File: src/rtl/cpu_mem_pkg.sv
// Shared types and defaults for the unified instruction/data memory port arbiter.
package cpu_mem_pkg;

  localparam int DEF_ADDR_W      = 32;
  localparam int DEF_DATA_W      = 32;
  localparam int DEF_MEM_LATENCY = 2;

  typedef enum logic [1:0] {
    IDLE  = 2'd0,
    ISSUE = 2'd1,
    WAIT  = 2'd2,
    RESP  = 2'd3
  } arb_state_t;

  typedef enum logic {
    OWN_IF  = 1'b0,
    OWN_MEM = 1'b1
  } owner_t;

endpackage

File: src/rtl/mem_port_arbiter_if.sv
// Bus bundle between the IF/MEM stages, the arbiter and the single-port memory.
interface mem_port_arbiter_if
  import cpu_mem_pkg::*;
#(
  parameter int ADDR_W = DEF_ADDR_W,
  parameter int DATA_W = DEF_DATA_W
);

  logic              i_req;
  logic [ADDR_W-1:0] i_addr;
  logic              i_ack;
  logic [DATA_W-1:0] i_rdata;
  logic              i_stall;

  logic              d_req;
  logic              d_we;
  logic [ADDR_W-1:0] d_addr;
  logic [DATA_W-1:0] d_wdata;
  logic              d_ack;
  logic [DATA_W-1:0] d_rdata;
  logic              d_stall;

  logic              mem_en;
  logic              mem_we;
  logic [ADDR_W-1:0] mem_addr;
  logic [DATA_W-1:0] mem_wdata;
  logic [DATA_W-1:0] mem_rdata;

  logic              busy;

  // The arbiter side.
  modport slave (
    input  i_req, i_addr, d_req, d_we, d_addr, d_wdata, mem_rdata,
    output i_ack, i_rdata, i_stall, d_ack, d_rdata, d_stall,
           mem_en, mem_we, mem_addr, mem_wdata, busy
  );

  // The pipeline stages and memory as seen from outside the arbiter.
  modport master (
    output i_req, i_addr, d_req, d_we, d_addr, d_wdata, mem_rdata,
    input  i_ack, i_rdata, i_stall, d_ack, d_rdata, d_stall,
           mem_en, mem_we, mem_addr, mem_wdata, busy
  );

endinterface

File: src/rtl/mem_port_arbiter_rr_arb2.sv
// Two-way round-robin pick between the fetch and data requesters.
module rr_arb2
  import cpu_mem_pkg::*;
(
  input  logic   clk,
  input  logic   rst,
  input  logic   req_if,
  input  logic   req_mem,
  input  logic   take,
  output logic   valid,
  output owner_t owner
);

  owner_t last_grant;

  // NOTE: every output gets a default first so no path leaves it unassigned (no latch).
  always_comb begin
    valid = req_if | req_mem;
    owner = OWN_IF;
    if (req_if && req_mem) begin
      owner = (last_grant == OWN_IF) ? OWN_MEM : OWN_IF;
    end else if (req_mem) begin
      owner = OWN_MEM;
    end
  end

  always_ff @(posedge clk) begin
    if (rst) begin
      last_grant <= OWN_IF;
    end else if (take) begin
      last_grant <= owner;
    end
  end

endmodule

File: src/rtl/mem_port_arbiter.sv
// Sequences IF fetches and MEM loads/stores onto one fixed-latency memory port.
module mem_port_arbiter
  import cpu_mem_pkg::*;
#(
  parameter int ADDR_W      = DEF_ADDR_W,
  parameter int DATA_W      = DEF_DATA_W,
  parameter int MEM_LATENCY = DEF_MEM_LATENCY
) (
  input logic               clk,
  input logic               rst,
  mem_port_arbiter_if.slave bus
);

  localparam int CNT_W = $clog2(MEM_LATENCY + 1);

  arb_state_t       state;
  owner_t           owner;
  logic [CNT_W-1:0] cnt;

  logic   grant_valid;
  owner_t grant_owner;
  logic   grant_take;

  // RESP is excluded so a requester still holding req during its ack is not re-granted.
  assign grant_take = (state == IDLE) && grant_valid;

  rr_arb2 u_rr_arb2 (
    .clk     (clk),
    .rst     (rst),
    .req_if  (bus.i_req),
    .req_mem (bus.d_req),
    .take    (grant_take),
    .valid   (grant_valid),
    .owner   (grant_owner)
  );

  assign bus.i_stall = bus.i_req & ~bus.i_ack;
  assign bus.d_stall = bus.d_req & ~bus.d_ack;
  assign bus.busy    = (state != IDLE);

  // NOTE: sequential state uses non-blocking assignments so every register sees pre-edge values.
  always_ff @(posedge clk) begin
    if (rst) begin
      state         <= IDLE;
      owner         <= OWN_IF;
      cnt           <= '0;
      bus.i_ack     <= 1'b0;
      bus.d_ack     <= 1'b0;
      bus.i_rdata   <= '0;
      bus.d_rdata   <= '0;
      bus.mem_en    <= 1'b0;
      bus.mem_we    <= 1'b0;
      bus.mem_addr  <= '0;
      bus.mem_wdata <= '0;
    end else begin
      bus.i_ack  <= 1'b0;
      bus.d_ack  <= 1'b0;
      bus.mem_en <= 1'b0;
      case (state)
        IDLE: begin
          if (grant_valid) begin
            owner      <= grant_owner;
            bus.mem_en <= 1'b1;
            state      <= ISSUE;
            if (grant_owner == OWN_IF) begin
              bus.mem_addr  <= bus.i_addr;
              bus.mem_we    <= 1'b0;
              bus.mem_wdata <= '0;
            end else begin
              bus.mem_addr  <= bus.d_addr;
              bus.mem_we    <= bus.d_we;
              bus.mem_wdata <= bus.d_wdata;
            end
          end
        end
        ISSUE: begin
          cnt   <= CNT_W'(MEM_LATENCY);
          state <= WAIT;
        end
        WAIT: begin
          cnt <= cnt - 1'b1;
          // mem_rdata is valid in the cycle where cnt reads 1; acks are raised on entry to RESP.
          if (cnt == CNT_W'(1)) begin
            state <= RESP;
            if (owner == OWN_IF) begin
              bus.i_rdata <= bus.mem_rdata;
              bus.i_ack   <= 1'b1;
            end else begin
              bus.d_rdata <= bus.mem_we ? '0 : bus.mem_rdata;
              bus.d_ack   <= 1'b1;
            end
          end
        end
        RESP: begin
          state <= IDLE;
        end
        default: begin
          state <= IDLE;
        end
      endcase
    end
  end

endmodule

File: src/flat_wrapper.sv
// flat-port wrapper written by rule: the top's interface ports become plain ports
module mem_port_arbiter_flat import cpu_mem_pkg::*;
#(
  parameter int ADDR_W      = DEF_ADDR_W,
  parameter int DATA_W      = DEF_DATA_W,
  parameter int MEM_LATENCY = DEF_MEM_LATENCY
)
  (clk, rst, bus_i_req, bus_i_addr, bus_d_req, bus_d_we, bus_d_addr, bus_d_wdata, bus_mem_rdata, bus_i_ack, bus_i_rdata, bus_i_stall, bus_d_ack, bus_d_rdata, bus_d_stall, bus_mem_en, bus_mem_we, bus_mem_addr, bus_mem_wdata, bus_busy);
  mem_port_arbiter_if #(.ADDR_W(ADDR_W), .DATA_W(DATA_W)) bus_i ();
  input logic clk;
  input logic rst;
  input wire logic [$bits(bus_i.i_req)-1:0] bus_i_req;
  input wire logic [$bits(bus_i.i_addr)-1:0] bus_i_addr;
  input wire logic [$bits(bus_i.d_req)-1:0] bus_d_req;
  input wire logic [$bits(bus_i.d_we)-1:0] bus_d_we;
  input wire logic [$bits(bus_i.d_addr)-1:0] bus_d_addr;
  input wire logic [$bits(bus_i.d_wdata)-1:0] bus_d_wdata;
  input wire logic [$bits(bus_i.mem_rdata)-1:0] bus_mem_rdata;
  output wire logic [$bits(bus_i.i_ack)-1:0] bus_i_ack;
  output wire logic [$bits(bus_i.i_rdata)-1:0] bus_i_rdata;
  output wire logic [$bits(bus_i.i_stall)-1:0] bus_i_stall;
  output wire logic [$bits(bus_i.d_ack)-1:0] bus_d_ack;
  output wire logic [$bits(bus_i.d_rdata)-1:0] bus_d_rdata;
  output wire logic [$bits(bus_i.d_stall)-1:0] bus_d_stall;
  output wire logic [$bits(bus_i.mem_en)-1:0] bus_mem_en;
  output wire logic [$bits(bus_i.mem_we)-1:0] bus_mem_we;
  output wire logic [$bits(bus_i.mem_addr)-1:0] bus_mem_addr;
  output wire logic [$bits(bus_i.mem_wdata)-1:0] bus_mem_wdata;
  output wire logic [$bits(bus_i.busy)-1:0] bus_busy;
  assign bus_i.i_req = bus_i_req;
  assign bus_i.i_addr = bus_i_addr;
  assign bus_i.d_req = bus_d_req;
  assign bus_i.d_we = bus_d_we;
  assign bus_i.d_addr = bus_d_addr;
  assign bus_i.d_wdata = bus_d_wdata;
  assign bus_i.mem_rdata = bus_mem_rdata;
  assign bus_i_ack = bus_i.i_ack;
  assign bus_i_rdata = bus_i.i_rdata;
  assign bus_i_stall = bus_i.i_stall;
  assign bus_d_ack = bus_i.d_ack;
  assign bus_d_rdata = bus_i.d_rdata;
  assign bus_d_stall = bus_i.d_stall;
  assign bus_mem_en = bus_i.mem_en;
  assign bus_mem_we = bus_i.mem_we;
  assign bus_mem_addr = bus_i.mem_addr;
  assign bus_mem_wdata = bus_i.mem_wdata;
  assign bus_busy = bus_i.busy;
  mem_port_arbiter #(.ADDR_W(ADDR_W), .DATA_W(DATA_W), .MEM_LATENCY(MEM_LATENCY)) u_core (.clk(clk), .rst(rst), .bus(bus_i));
endmodule
File: config.mk
export PLATFORM = ihp-sg13g2
export DESIGN_NAME = mem_port_arbiter_flat
export DESIGN_NICKNAME = d
export VERILOG_FILES = /design/src/rtl/cpu_mem_pkg.sv /design/src/rtl/mem_port_arbiter_if.sv /design/src/rtl/mem_port_arbiter_rr_arb2.sv /design/src/rtl/mem_port_arbiter.sv /design/src/flat_wrapper.sv
export SDC_FILE = /design/constraint.sdc
export NUM_CORES = 1
export LEC_CHECK = 0
export BUFFER_PORTS_ARGS = -buffer_cell sg13g2_buf_2
export CORE_MARGIN = 17
export CORE_UTILIZATION = 47
export DETAILED_ROUTE_END_ITERATION = 6
export GPL_ROUTABILITY_DRIVEN = 0
export PLACE_DENSITY = 0.79
export SETUP_SLACK_MARGIN = 0.2
export SLEW_MARGIN = 20
export SYNTH_ARGS = -nofsm -noshare
export SYNTH_HDL_FRONTEND = slang
export SYNTH_SLANG_ARGS = --single-unit
File: constraint.sdc
create_clock -name clk -period 1.1 [get_ports clk]
set_clock_uncertainty 0.05 [all_clocks]
set_input_delay 0.055 -clock clk [delete_from_list [all_inputs] [get_ports clk]]
set_output_delay 0.055 -clock clk [all_outputs]
set_load 0.005 [all_outputs]
==> reports/metrics.csv, run 1 <==
stage,metric,value,unit
synth,yosysUniqueCellTypes,31,
timing,finalSetupViolations,1,
worst_hold_path,hp-class,in -> reg,
routing,routed_wl,41.7,mm
synth,syn_avg_cell_area,17.7,µm²
outcome,violations,"max-fanout violations, negative setup slack",
routing,drt_iter0_drc,745,
routing,wl_per_cell,29.6,µm
grt,antenna_found_initial,0,
routing,drtAntennaViolNets,0,
clock_network,cts_buffer_depth,3,
pwr,intPower,12.8,mW
timing,slew_violations,0,
pwr,p_sw,3.10,mW
final_layout,syn_to_final_growth,64.5,%
clock_network,cts-root-buf,buf_8,
pwr,swShare,0.194,
setup_path,crit_arrival,1310,ps
routing,drc,0,
grt,grtUsageTotal,0.131,
timing,hold_viol,0,
routing,drt-pass1-iter-count,5,
clock_network,clock_latency,380,ps
final_layout,antennaDiodeCount,0,
grt,grt_max_degree,17,
floorplan,dieArea,40200,µm²
grt,grt_first_pass_wirelength,59.0,mm
pwr,cellLeakagePower,593,nW
routing,vias,8223,
synth,yosysTopAreaCell,dfrbpq_1,
floorplan,rows,43,
synth,synthFlopType,dfrbpq_1,
synth,syn_area,13000,µm²
timing,worst_pin_slew,219,ps
pwr,p_comb_frac,0.149,
timing,post-route-period-util,1.03,
final_layout,fillers,910,
setup_path,critPathRequiredTime,1280,ps
synth,ys_warn_count,1,
pwr,power.density,743,nW/µm²
clock_network,htree_levels,5,
placed_design,io_buffers,267,
pwr,clkPwrFrac,0.391,
timing,clock.fmax,886,MHz
synth,postSynthRegisterBits,137,
synth,synthTopCellsByArea,"dfrbpq_1, mux2_1, a221oi_1",
timing,setup_slack,-29.0,ps
routing,vias_per_cell,5.83,
grt,grt_pass1_vias,7839,
outcome,status,"complete, but fails checks",
floorplan,die_h,201,µm
pwr,ir_worst_vdd,0.0163,V
setup_path,endpoint_kind,flip-flop,
setup_path,slowest_stage,dfrbpq_2,
setup_path,worstPathCellList,buf_8 -> nor3_2 -> buf_8 -> buf_16 -> buf_8 -> nand4_1 -> o21ai_1,
pwr,finalPower,15.9,mW
timing,rsz0062_at_grt,yes,
synth,synth_top_area_frac,0.515,
grt,grt-ovfl-total,0,
clock_network,cts_buffers,49,
clock_network,cts_tree,built,
floorplan,die_w,201,µm
setup_path,max_stage_delay,210,ps
final_layout,drive_above_1_share,0.292,
setup_path,cp_max_fo,5,
floorplan,start_util,0.483,
placed_design,hpwlAfterDp,25.0,mm
setup_path,worstSetupPathType,reg -> reg,
synth,ys_seq_area_frac,0.515,
final_layout,fin_nets,1536,
run,max_cap_viol_count,0,
floorplan,pin_count,268,
floorplan,nWellTaps,0,
setup_path,cp_common_cell,buf_8,
setup_path,start_kind,flip-flop,
clock_network,clk_pin_slew,30,ps
clock_network,cts_num_sinks,137,
timing,relSlewSlack,0.913,
timing,holdWs,16.7,ps
floorplan,core-area,27000,µm²
timing,min_period,1130,ps
synth,synthCells,735,
pwr,pwr-share-seq,0.460,
timing,drv_fanout,1,
-- path summary, 6_finish.rpt --
kind	from	to	depth (start not counted)	slack, ps
setup / recovery	u_core.state[1]	u_core.bus.mem_wdata[0]	7	-30
hold reg to reg	u_core.bus.mem_wdata[16]	u_core.bus.mem_wdata[16]	2	250
hold / removal	bus_d_addr[31]	u_core.bus.mem_addr[31]	4	20
setup reg to reg	u_core.state[1]	u_core.bus.mem_wdata[0]	7	-30
-- per-layer routing --
| metal | up-vias | wire length [µm] | GRT usage |
|---|---|---|---|
| Metal5 | - | 11 | 0 |
| Metal2 | 3862 | 21800 | 0.351 |
| Metal4 | 4 | 3400 | 0.0113 |
| Metal3 | 521 | 16500 | 0.183 |
| Metal1 | 3836 | - | - |
-- area by class of cell --
type / instances / area, µm² / area share
flip-flops and latches: 137 / 6720 / 0.313
multi-input cells: 419 / 4780 / 0.223
inverters: 103 / 566 / 0.0264
clock buffers: 50 / 1510 / 0.0705
repair buffers: 556 / 6820 / 0.318
tie cells: 137 / 994 / 0.0464
clock inverters: 9 / 49.0 / 0.00228
-- power groups by stage --
stage                     Sequential, mW  Clock (mW)  Combinational [mW]
after CTS                           7.31        6.19                1.97
after global placement              7.35           0                1.49
final                               7.33        6.24                2.37
after floorplan                     7.33           0               0.866
after global routing                7.35        6.52                2.53
after detailed placement            7.36           0                1.52
-- cells by family after synthesis --
group | synth area share
AOI/OAI and AO/OA | 0.122
xor gates and xnor gates | 0.00111
buffers and inverters | 0.119
DFF | 0.515
muxes | 0.0891
other | 0.000557
and+or+nand+nor | 0.154
-- worst max-delay path: cells and delay by family, from the launching register on --
family	cells	cell delay, ps
flip-flops	1	210
buffers and inverters	4	350
AND/OR/NAND/NOR	2	270
AO/OA/AOI/OAI	1	110
-- timing repair --
action / 4_1_cts / 5_1_grt
resized for setup: 43 / 45
endpoints found under the hold margin: 130 / 0
setup buffers: 18 / 22
pin swaps: 39 / 22
gates cloned: 0 / 0
hold buffers: 122 / 0
endpoints found under the setup margin: 131 / 131
-- placed cells by master, fill, tap and decap left out, types with 4 or more instances in the layout --
cell           Yosys  final
a221oi_1          65     65
and2_1            35     34
buf_1             28     87
buf_16             1     30
buf_2             19    291
buf_4              8      9
buf_8             19     67
dfrbpq_1         137    133
dfrbpq_2           0      4
dlygate4sd3_1      0    122
inv_1            102    111
mux2_1            64     64
nand4_1           33     33
nor2_1            37     36
nor2b_1           65     65
nor3_1            33     32
o21ai_1           68     68
tiehi              1    137
-- stage by stage --
stage	utilization	cell area (µm²)	setup TNS, ps	setup slack (ps)	cells
after floorplan	-	14100	0	103	871
after global placement	0.620	16700	0	26.8	1187
after detailed placement	0.621	16800	-2.12	-2.12	1190
after CTS	0.770	20800	0	72.9	1389
after global routing	0.794	21400	-134	-25.9	1411
final	0.794	21400	-29.0	-29.0	1411
-- registers in the layout, indices dropped and copies added, names as in the netlist, 2 cells and up --
| register | flops |
|---|---|
| u_core.state | 2 |
| u_core.bus.i_rdata | 32 |
| u_core.bus.d_rdata | 32 |
| u_core.bus.mem_wdata | 32 |
| u_core.bus.mem_addr | 32 |
| u_core.cnt | 2 |
-- synth_stat cells, types with 2 or more instances --
master    count
buf_8        19
nor3_1       33
inv_1       102
nor2b_1      65
a21oi_1       2
nand4_1      33
dfrbpq_1    137
buf_1        28
and2_1       35
nand3_1       2
nand2b_1      2
nand2_1       2
buf_4         8
mux2_1       64
a221oi_1     65
nor2_1       37
o21ai_1      68
buf_2        19
or2_1         2
Power figures use the tool's default switching activity.
==> run 2, diff against run 1 <==
--- a/config.mk
+++ b/config.mk
@@ -5,12 +5,13 @@
 export SDC_FILE = /design/constraint.sdc
 export NUM_CORES = 1
 export LEC_CHECK = 0
+export ABC_AREA = 1
 export BUFFER_PORTS_ARGS = -buffer_cell sg13g2_buf_2
 export CORE_MARGIN = 17
 export CORE_UTILIZATION = 47
 export DETAILED_ROUTE_END_ITERATION = 6
 export GPL_ROUTABILITY_DRIVEN = 0
-export PLACE_DENSITY = 0.79
+export PLACE_DENSITY = 0.78
 export SETUP_SLACK_MARGIN = 0.2
 export SLEW_MARGIN = 20
 export SYNTH_ARGS = -nofsm -noshare
==> run 2 against run 1 <==
  * The run still ends with max-fanout violations, negative setup slack unresolved
  * Global-route usage increased by 0.31 points
  * Via count rose by 8.1%
  * Non-clock buffer count grew 2
  * Flip-flop and latch count is the same
  * Sequential power is 0.5% lower
  * Worst setup slack better by 22 ps
  * Register-to-register slack improved by 20 ps
  * Synthesized cell count grew 19%
  * Final cell count is 10% higher
  * Maximum frequency up 2.0%
  * Wire length is 15% higher
==> reports/metrics.csv, run 2 <==
stage,metric,value,unit,change
pwr,p_sw,3.47,mW,+12%
grt,use_metal2,0.364,,+0.0131
timing,post-route-period-util,1.01,,-0.0200
outcome,violations,"max-fanout violations, negative setup slack",,
timing,slew_violations,0,,unchanged
placed_design,hpwlAfterDp,26.6,mm,+6.5%
synth,synth_top_area_frac,0.493,,-0.0221
timing,holdWs,74.2,ps,+57.5 ps
routing,drt_iter0_drc,686,,-7.9%
pwr,clkPwrFrac,0.377,,-0.014
synth,synthCells,874,,+19%
synth,yosysTopAreaCell,dfrbpq_1,,
grt,busiest_layer,Metal2,,
final_layout,antennaDiodeCount,0,,unchanged
setup_path,crit_arrival,1310,ps,about the same
routing,drtAntennaViolNets,0,,unchanged
outcome,status,"complete, but fails checks",,
grt,metal3_usage,0.186,,+0.00240
setup_path,critPathRequiredTime,1300,ps,+20 ps
pwr,cellLeakagePower,610,nW,+2.8%
synth,ys_warn_count,1,,unchanged
clock_network,cts_tree,built,,
grt,metal4_usage,0.0101,,-0.00122
timing,relSlewSlack,0.904,,-0.00857
pwr,finalPower,16.7,mW,+4.5%
final_layout,drive_above_1_share,0.380,,+0.0882
final_layout,final_cell_mix,"buf_2, tiehi, dfrbpq_1",,
pwr,swShare,0.208,,+0.0137
timing,hold_viol,0,,unchanged
clock_network,cts-root-buf,buf_8,,
setup_path,start_kind,flip-flop,,
setup_path,endpoint_kind,flip-flop,,
clock_network,cts_buffers,49,,unchanged
clock_network,cts_num_sinks,137,,unchanged
routing,wl_per_cell,30.8,µm,+4.1%
floorplan,dieArea,41700,µm²,+3.7%
grt,grt_max_degree,17,,unchanged
pwr,intPower,13.2,mW,+2.7%
final_layout,fin_nets,1682,,+9.5%
synth,yosysUniqueCellTypes,20,,-35%
timing,min_period,1110,ps,-22.0 ps
synth,syn_area,13600,µm²,+4.5%
routing,vias_per_cell,5.71,,-2.1%
final_layout,final_common_cell,buf_2,,
pwr,pwr-share-seq,0.437,,-0.023
floorplan,pin_count,268,,unchanged
synth,postSynthRegisterBits,137,,unchanged
synth,synthTopCellsByArea,"dfrbpq_1, nand2_1, nor2b_1",,
synth,synthFlopType,dfrbpq_1,,
grt,grt_pass1_vias,8444,,+7.7%
timing,drv_fanout,1,,unchanged
grt,grtUsageTotal,0.134,,+0.00309
placed_design,io_buffers,267,,unchanged
final_layout,syn_to_final_growth,70.9,%,
synth,synth.most_common_cell,nand2_1,,
grt,antenna_found_initial,0,,unchanged
timing,clock.fmax,903,MHz,+2.0%
routing,drt-pass1-iter-count,5,,unchanged
pwr,power.density,715,nW/µm²,-3.8%
clock_network,htree_levels,5,,unchanged
run,max_cap_viol_count,0,,unchanged
timing,worst_pin_slew,241,ps,+21.5 ps
setup_path,worstSetupPathType,reg -> reg,,
clock_network,clk_pin_slew,30,ps,about the same
timing,rsz0062_at_grt,yes,,
setup_path,cp_max_fo,6,,+1
clock_network,clock_latency,370,ps,about the same
timing,setup_slack,-6.97,ps,+22.0 ps
floorplan,nWellTaps,0,,unchanged
synth,ys_seq_area_frac,0.493,,-0.0221
routing,vias,8885,,+8.1%
worst_hold_path,hp-class,in -> reg,,
floorplan,core-area,28300,µm²,+4.7%
synth,syn_avg_cell_area,15.6,µm²,-12%
placed_design,post-place-ws,-14.3,ps,-12.2 ps
timing,finalSetupViolations,1,,unchanged
floorplan,die_w,204,µm,+1.8%
routing,routed_wl,47.9,mm,+15%
synth,synthTopCellsByCount,"nand2_1, dfrbpq_1, nor2b_1, nand3_1, inv_1",,
grt,grt-ovfl-total,0,,unchanged
clock_network,cts_buffer_depth,3,,unchanged
pwr,ir_worst_vdd,0.0160,V,-1.8%
pwr,p_comb_frac,0.185,,+0.036
floorplan,die_h,204,µm,+1.8%
floorplan,start_util,0.482,,-0.000904
grt,grt_first_pass_wirelength,63.5,mm,+7.5%
floorplan,rows,44,,+2.3%
routing,drc,0,,unchanged
[run 2: cell count changes after synthesis, moves of 35 or more]
cell,delta
nand2_1,+137
mux2_1,-64
and2_1,-35
a21oi_2,+43
nand3_1,+96
nor2b_1,+44
a221oi_1,-65
o21ai_1,-66
a21oi_1,+76
[run 2: path summary, 6_finish.rpt]
| kind | start | end | slack (ps) | cells past startpoint |
|---|---|---|---|---|
| setup reg to reg | u_core.owner | u_core.bus.mem_addr[11] | -7 | 7 |
| hold / removal | rst | u_core.bus.mem_addr[13] | 70 | 4 |
| setup / recovery | u_core.owner | u_core.bus.mem_addr[11] | -7 | 7 |
| hold reg to reg | u_core.bus.i_rdata[21] | u_core.bus.i_rdata[21] | 240 | 2 |
[run 2: per-stage QoR]
step / setup TNS (ps) / cells / utilization / cell area [µm²]
floorplan: 0 / 1010 / - / 14600
global placement: 0 / 1327 / 0.606 / 17100
detailed placement: -63.1 / 1327 / 0.606 / 17100
CTS: 0 / 1545 / 0.797 / 22500
global route: -111 / 1557 / 0.824 / 23300
finish: -6.97 / 1557 / 0.824 / 23300
[run 2: critical path: stages, from the launching register on]
cell and delay (ps):
dfrbpq_2 220, a21oi_2 110, buf_2 120, buf_8 90
buf_1 110, nor2b_1 90, nor3_2 150, nor2b_2 60
[run 2: kinds of logic after synthesis]
logic type / share of synthesized area
flops: 0.493
buf+inv: 0.111
compound gates: 0.0991
simple gates: 0.296
other cells: 0.000533
[run 2: repair_timing]
item	4_1_cts	5_1_grt
hold endpoints to repair	129	0
setup buffers	28	12
resized for setup	168	88
hold buffers	131	0
gates cloned	0	0
endpoints found under the setup margin	131	136
pin swaps	36	58
[run 2: power by group through the flow]
stage / sequential [mW] / combinational (mW) / clock (mW)
after floorplan: 7.29 / 1.17 / 0
after detailed placement: 7.30 / 1.74 / 0
after CTS: 7.25 / 2.53 / 6.24
after global routing: 7.29 / 3.24 / 6.55
final: 7.29 / 3.09 / 6.29
after global placement: 7.29 / 1.71 / 0
[run 2: final cells by class]
type                            count  area [µm²]
Clock inverter                      9        49.0
Sequential cell                   137        6720
Clock buffer                       50        1510
Multi-Input combinational cell    579        5660
Tie cell                          137         994
Fill cell                         869        4980
Timing Repair Buffer              558        7840
Inverter                           87         503
[run 2: layer usage]
metal / vias up / routed length, µm
Metal1: 4120 / -
Metal2: 4171 / 25000
Metal3: 590 / 17900
Metal4: 4 / 4900
Metal5: - / 53
==> run 3, diff against run 2 <==
--- a/config.mk
+++ b/config.mk
@@ -11,7 +11,7 @@
 export CORE_UTILIZATION = 47
 export DETAILED_ROUTE_END_ITERATION = 6
 export GPL_ROUTABILITY_DRIVEN = 0
-export PLACE_DENSITY = 0.78
+export PLACE_DENSITY = 0.77
 export SETUP_SLACK_MARGIN = 0.2
 export SLEW_MARGIN = 20
 export SYNTH_ARGS = -nofsm -noshare
==> run 3 against run 2 <==
  * The flow still finishes with violations (max-fanout violations, negative setup slack)
  * Register-to-register slack is essentially flat
  * Design area grew 3.2%
  * Non-clock buffer count grew 8
  * Maximum frequency shrank 1.2%
  * Sequential share of layout area shrank 0.90 points
  * Global-route usage grew 0.46 points
  * Clock power grew 1%
  * Worst setup slack lost 13 ps
  * Sequential power is essentially flat
  * Via count grew 4.1%
  * Clock-buffer cell count shrank 1
  * Final cell count grew 0.45%
  * Critical path type unchanged
  * Largest cell class unchanged
  * Highest routed layer unchanged
==> reports/metrics.csv, run 3 (synthesis gave the netlist of run 2 again) <==
stage,metric,value,unit,change
outcome,status,"complete, but fails checks",,
outcome,violations,"max-fanout violations, negative setup slack",,
pwr,power.density,712,nW/µm²,-0.47%
clock_network,cts_tree,built,,
final_layout,antennaDiodeCount,0,,unchanged
timing,worst_pin_slew,276,ps,+34.9 ps
grt,grt-ovfl-total,0,,unchanged
routing,vias,9246,,+4.1%
timing,rsz0062_at_grt,yes,,
setup_path,r2r_setup_slack,-20,ps,about the same
floorplan,dieArea,41700,µm²,unchanged
final_layout,syn_to_final_growth,76.4,%,
setup_path,r2r_start,u_core.owner,,
placed_design,io_buffers,267,,unchanged
clock_network,cts_buffers,49,,unchanged
pwr,ir_worst_vdd,0.0144,V,-10%
grt,grt_pass1_vias,8578,,+1.6%
worst_hold_path,worstHoldPathCells,4,,unchanged
routing,highest_layer,Metal5,,
setup_path,critPathRequiredTime,1300,ps,about the same
floorplan,die_w,204,µm,unchanged
clock_network,cts-root-buf,buf_8,,
clock_network,htree_levels,5,,unchanged
pwr,cellLeakagePower,582,nW,-4.5%
final_layout,drive_above_1_share,0.413,,+0.0328
timing,min_period,1120,ps,+13.0 ps
clock_network,cts_buffer_depth,3,,unchanged
run,max_cap_viol_count,0,,unchanged
timing,finalSetupViolations,3,,+2
floorplan,die_h,204,µm,unchanged
timing,post-route-period-util,1.02,,+0.0118
final_layout,fin_cells,1564,,+0.45%
final_layout,stdcell_area,24000,µm²,+3.2%
grt,antenna_found_initial,0,,unchanged
timing,setup_slack,-19.9,ps,-13.0 ps
routing,drc,0,,unchanged
routing,wl_per_cell,32.4,µm,+5.2%
grt,grt_first_pass_wirelength,65.4,mm,+3.1%
floorplan,start_util,0.482,,unchanged
worst_hold_path,hp-class,in -> reg,,
placed_design,dp.cells,1333,,+0.45%
setup_path,reg2reg_to,u_core.bus.mem_addr[14],,
routing,drt-pass1-iter-count,5,,unchanged
routing,drt_iter0_drc,908,,+32%
grt,grtUsageTotal,0.139,,+0.00459
clock_network,cts_num_sinks,137,,unchanged
setup_path,cp_max_fo,8,,+2
worst_hold_path,min_to,u_core.bus.mem_wdata[16],,
setup_path,start_kind,flip-flop,,
routing,vias_per_cell,5.91,,+3.6%
floorplan,rows,44,,unchanged
final_layout,final_cell_mix,"buf_2, tiehi, dfrbpq_1",,
floorplan,core-area,28300,µm²,unchanged
floorplan,pin_count,268,,unchanged
placed_design,hpwlAfterDp,26.4,mm,-0.70%
timing,hold_viol,0,,unchanged
routing,drtAntennaViolNets,0,,unchanged
setup_path,crit_arrival,1320,ps,about the same
clock_network,clk_pin_slew,30,ps,about the same
floorplan,nWellTaps,0,,unchanged
setup_path,r2r_cells,7,,unchanged
timing,slew_violations,0,,unchanged
timing,clock.fmax,893,MHz,-1.2%
final_layout,fin_nets,1690,,+0.48%
placed_design,post_dp_cell_area,17300,µm²,+1.1%
timing,setup_tns,-29.3,ps,-22.3 ps
setup_path,worstSetupPathType,reg -> reg,,
timing,holdWs,65.2,ps,-9.00 ps
clock_network,clock_latency,380,ps,about the same
worst_hold_path,hp-start,rst,,
setup_path,endpoint_kind,flip-flop,,
routing,route.metal3.wl,19.0,mm,+6.3%
routing,routed_wl,50.6,mm,+5.7%
timing,drv_fanout,1,,unchanged
routing,dr_wl_metal4,4.81,mm,-1.9%
grt,grt_max_degree,17,,unchanged
final_layout,final_common_cell,buf_2,,
routing,wl_metal2,26.7,mm,+6.8%
timing,relSlewSlack,0.890,,-0.0139
## run 3: area by class of cell
type                       count  area [µm²]
clock buffer                  49        1500
clock inverter                 9        49.0
fill                         816        4230
inverter                      87         504
multi-input combinational    579        5870
sequential                   137        6720
tie                          137         994
timing repair buffer         566        8390
## run 3: report_power, final
| group | internal (mW) | switching [mW] | total [mW] |
|---|---|---|---|
| Clock | 4.34 | 2.04 | 6.38 |
| Combinational | 1.94 | 1.50 | 3.44 |
| Sequential | 7.14 | 0.150 | 7.29 |
## run 3: critical path: stages, from the launching register on
cell and delay (ps):
dfrbpq_2 220, nand2_1 120, nand2_2 80, buf_4 130, buf_1 110, nor2b_1 70
nor3_2 150, nor2b_2 60
## run 3: through the flow
step           setup slack, ps  utilization  total power, mW
2_1_floorplan              174            -             8.45
6_report                 -19.9        0.850             17.1
3_3_place_gp              78.5        0.612             9.07
4_1_cts                   76.7        0.814             16.2
3_5_place_dp              30.4        0.612             9.10
5_1_grt                  -67.1        0.850             17.5
## run 3: metal layers
layer	vias up	global-route usage
Metal5	-	0
Metal1	4136	-
Metal3	655	0.189
Metal4	8	0.0172
Metal2	4447	0.373
## run 3: repair_timing
item / 4_1_cts / 5_1_grt
gates resized for setup: 186 / 130
setup endpoints to repair: 130 / 139
hold buffers: 130 / 0
endpoints found under the hold margin: 130 / 0
pin swaps: 48 / 61
setup buffers: 37 / 6
## run 3: how the worst max path moves through the flow
stage	to	from	slack (ps)	cells after the start
finish	u_core.bus.mem_addr[14]	u_core.owner	-20	7
detailed placement	u_core.bus.d_rdata[6]	u_core.state[0]	30	9
floorplan	u_core.bus.mem_we	u_core.state[0]	170	8
CTS	bus_busy	u_core.state[1]	80	5
global placement	u_core.bus.d_rdata[28]	u_core.state[0]	80	9
global route	u_core.bus.i_ack	u_core.cnt[1]	-70	10
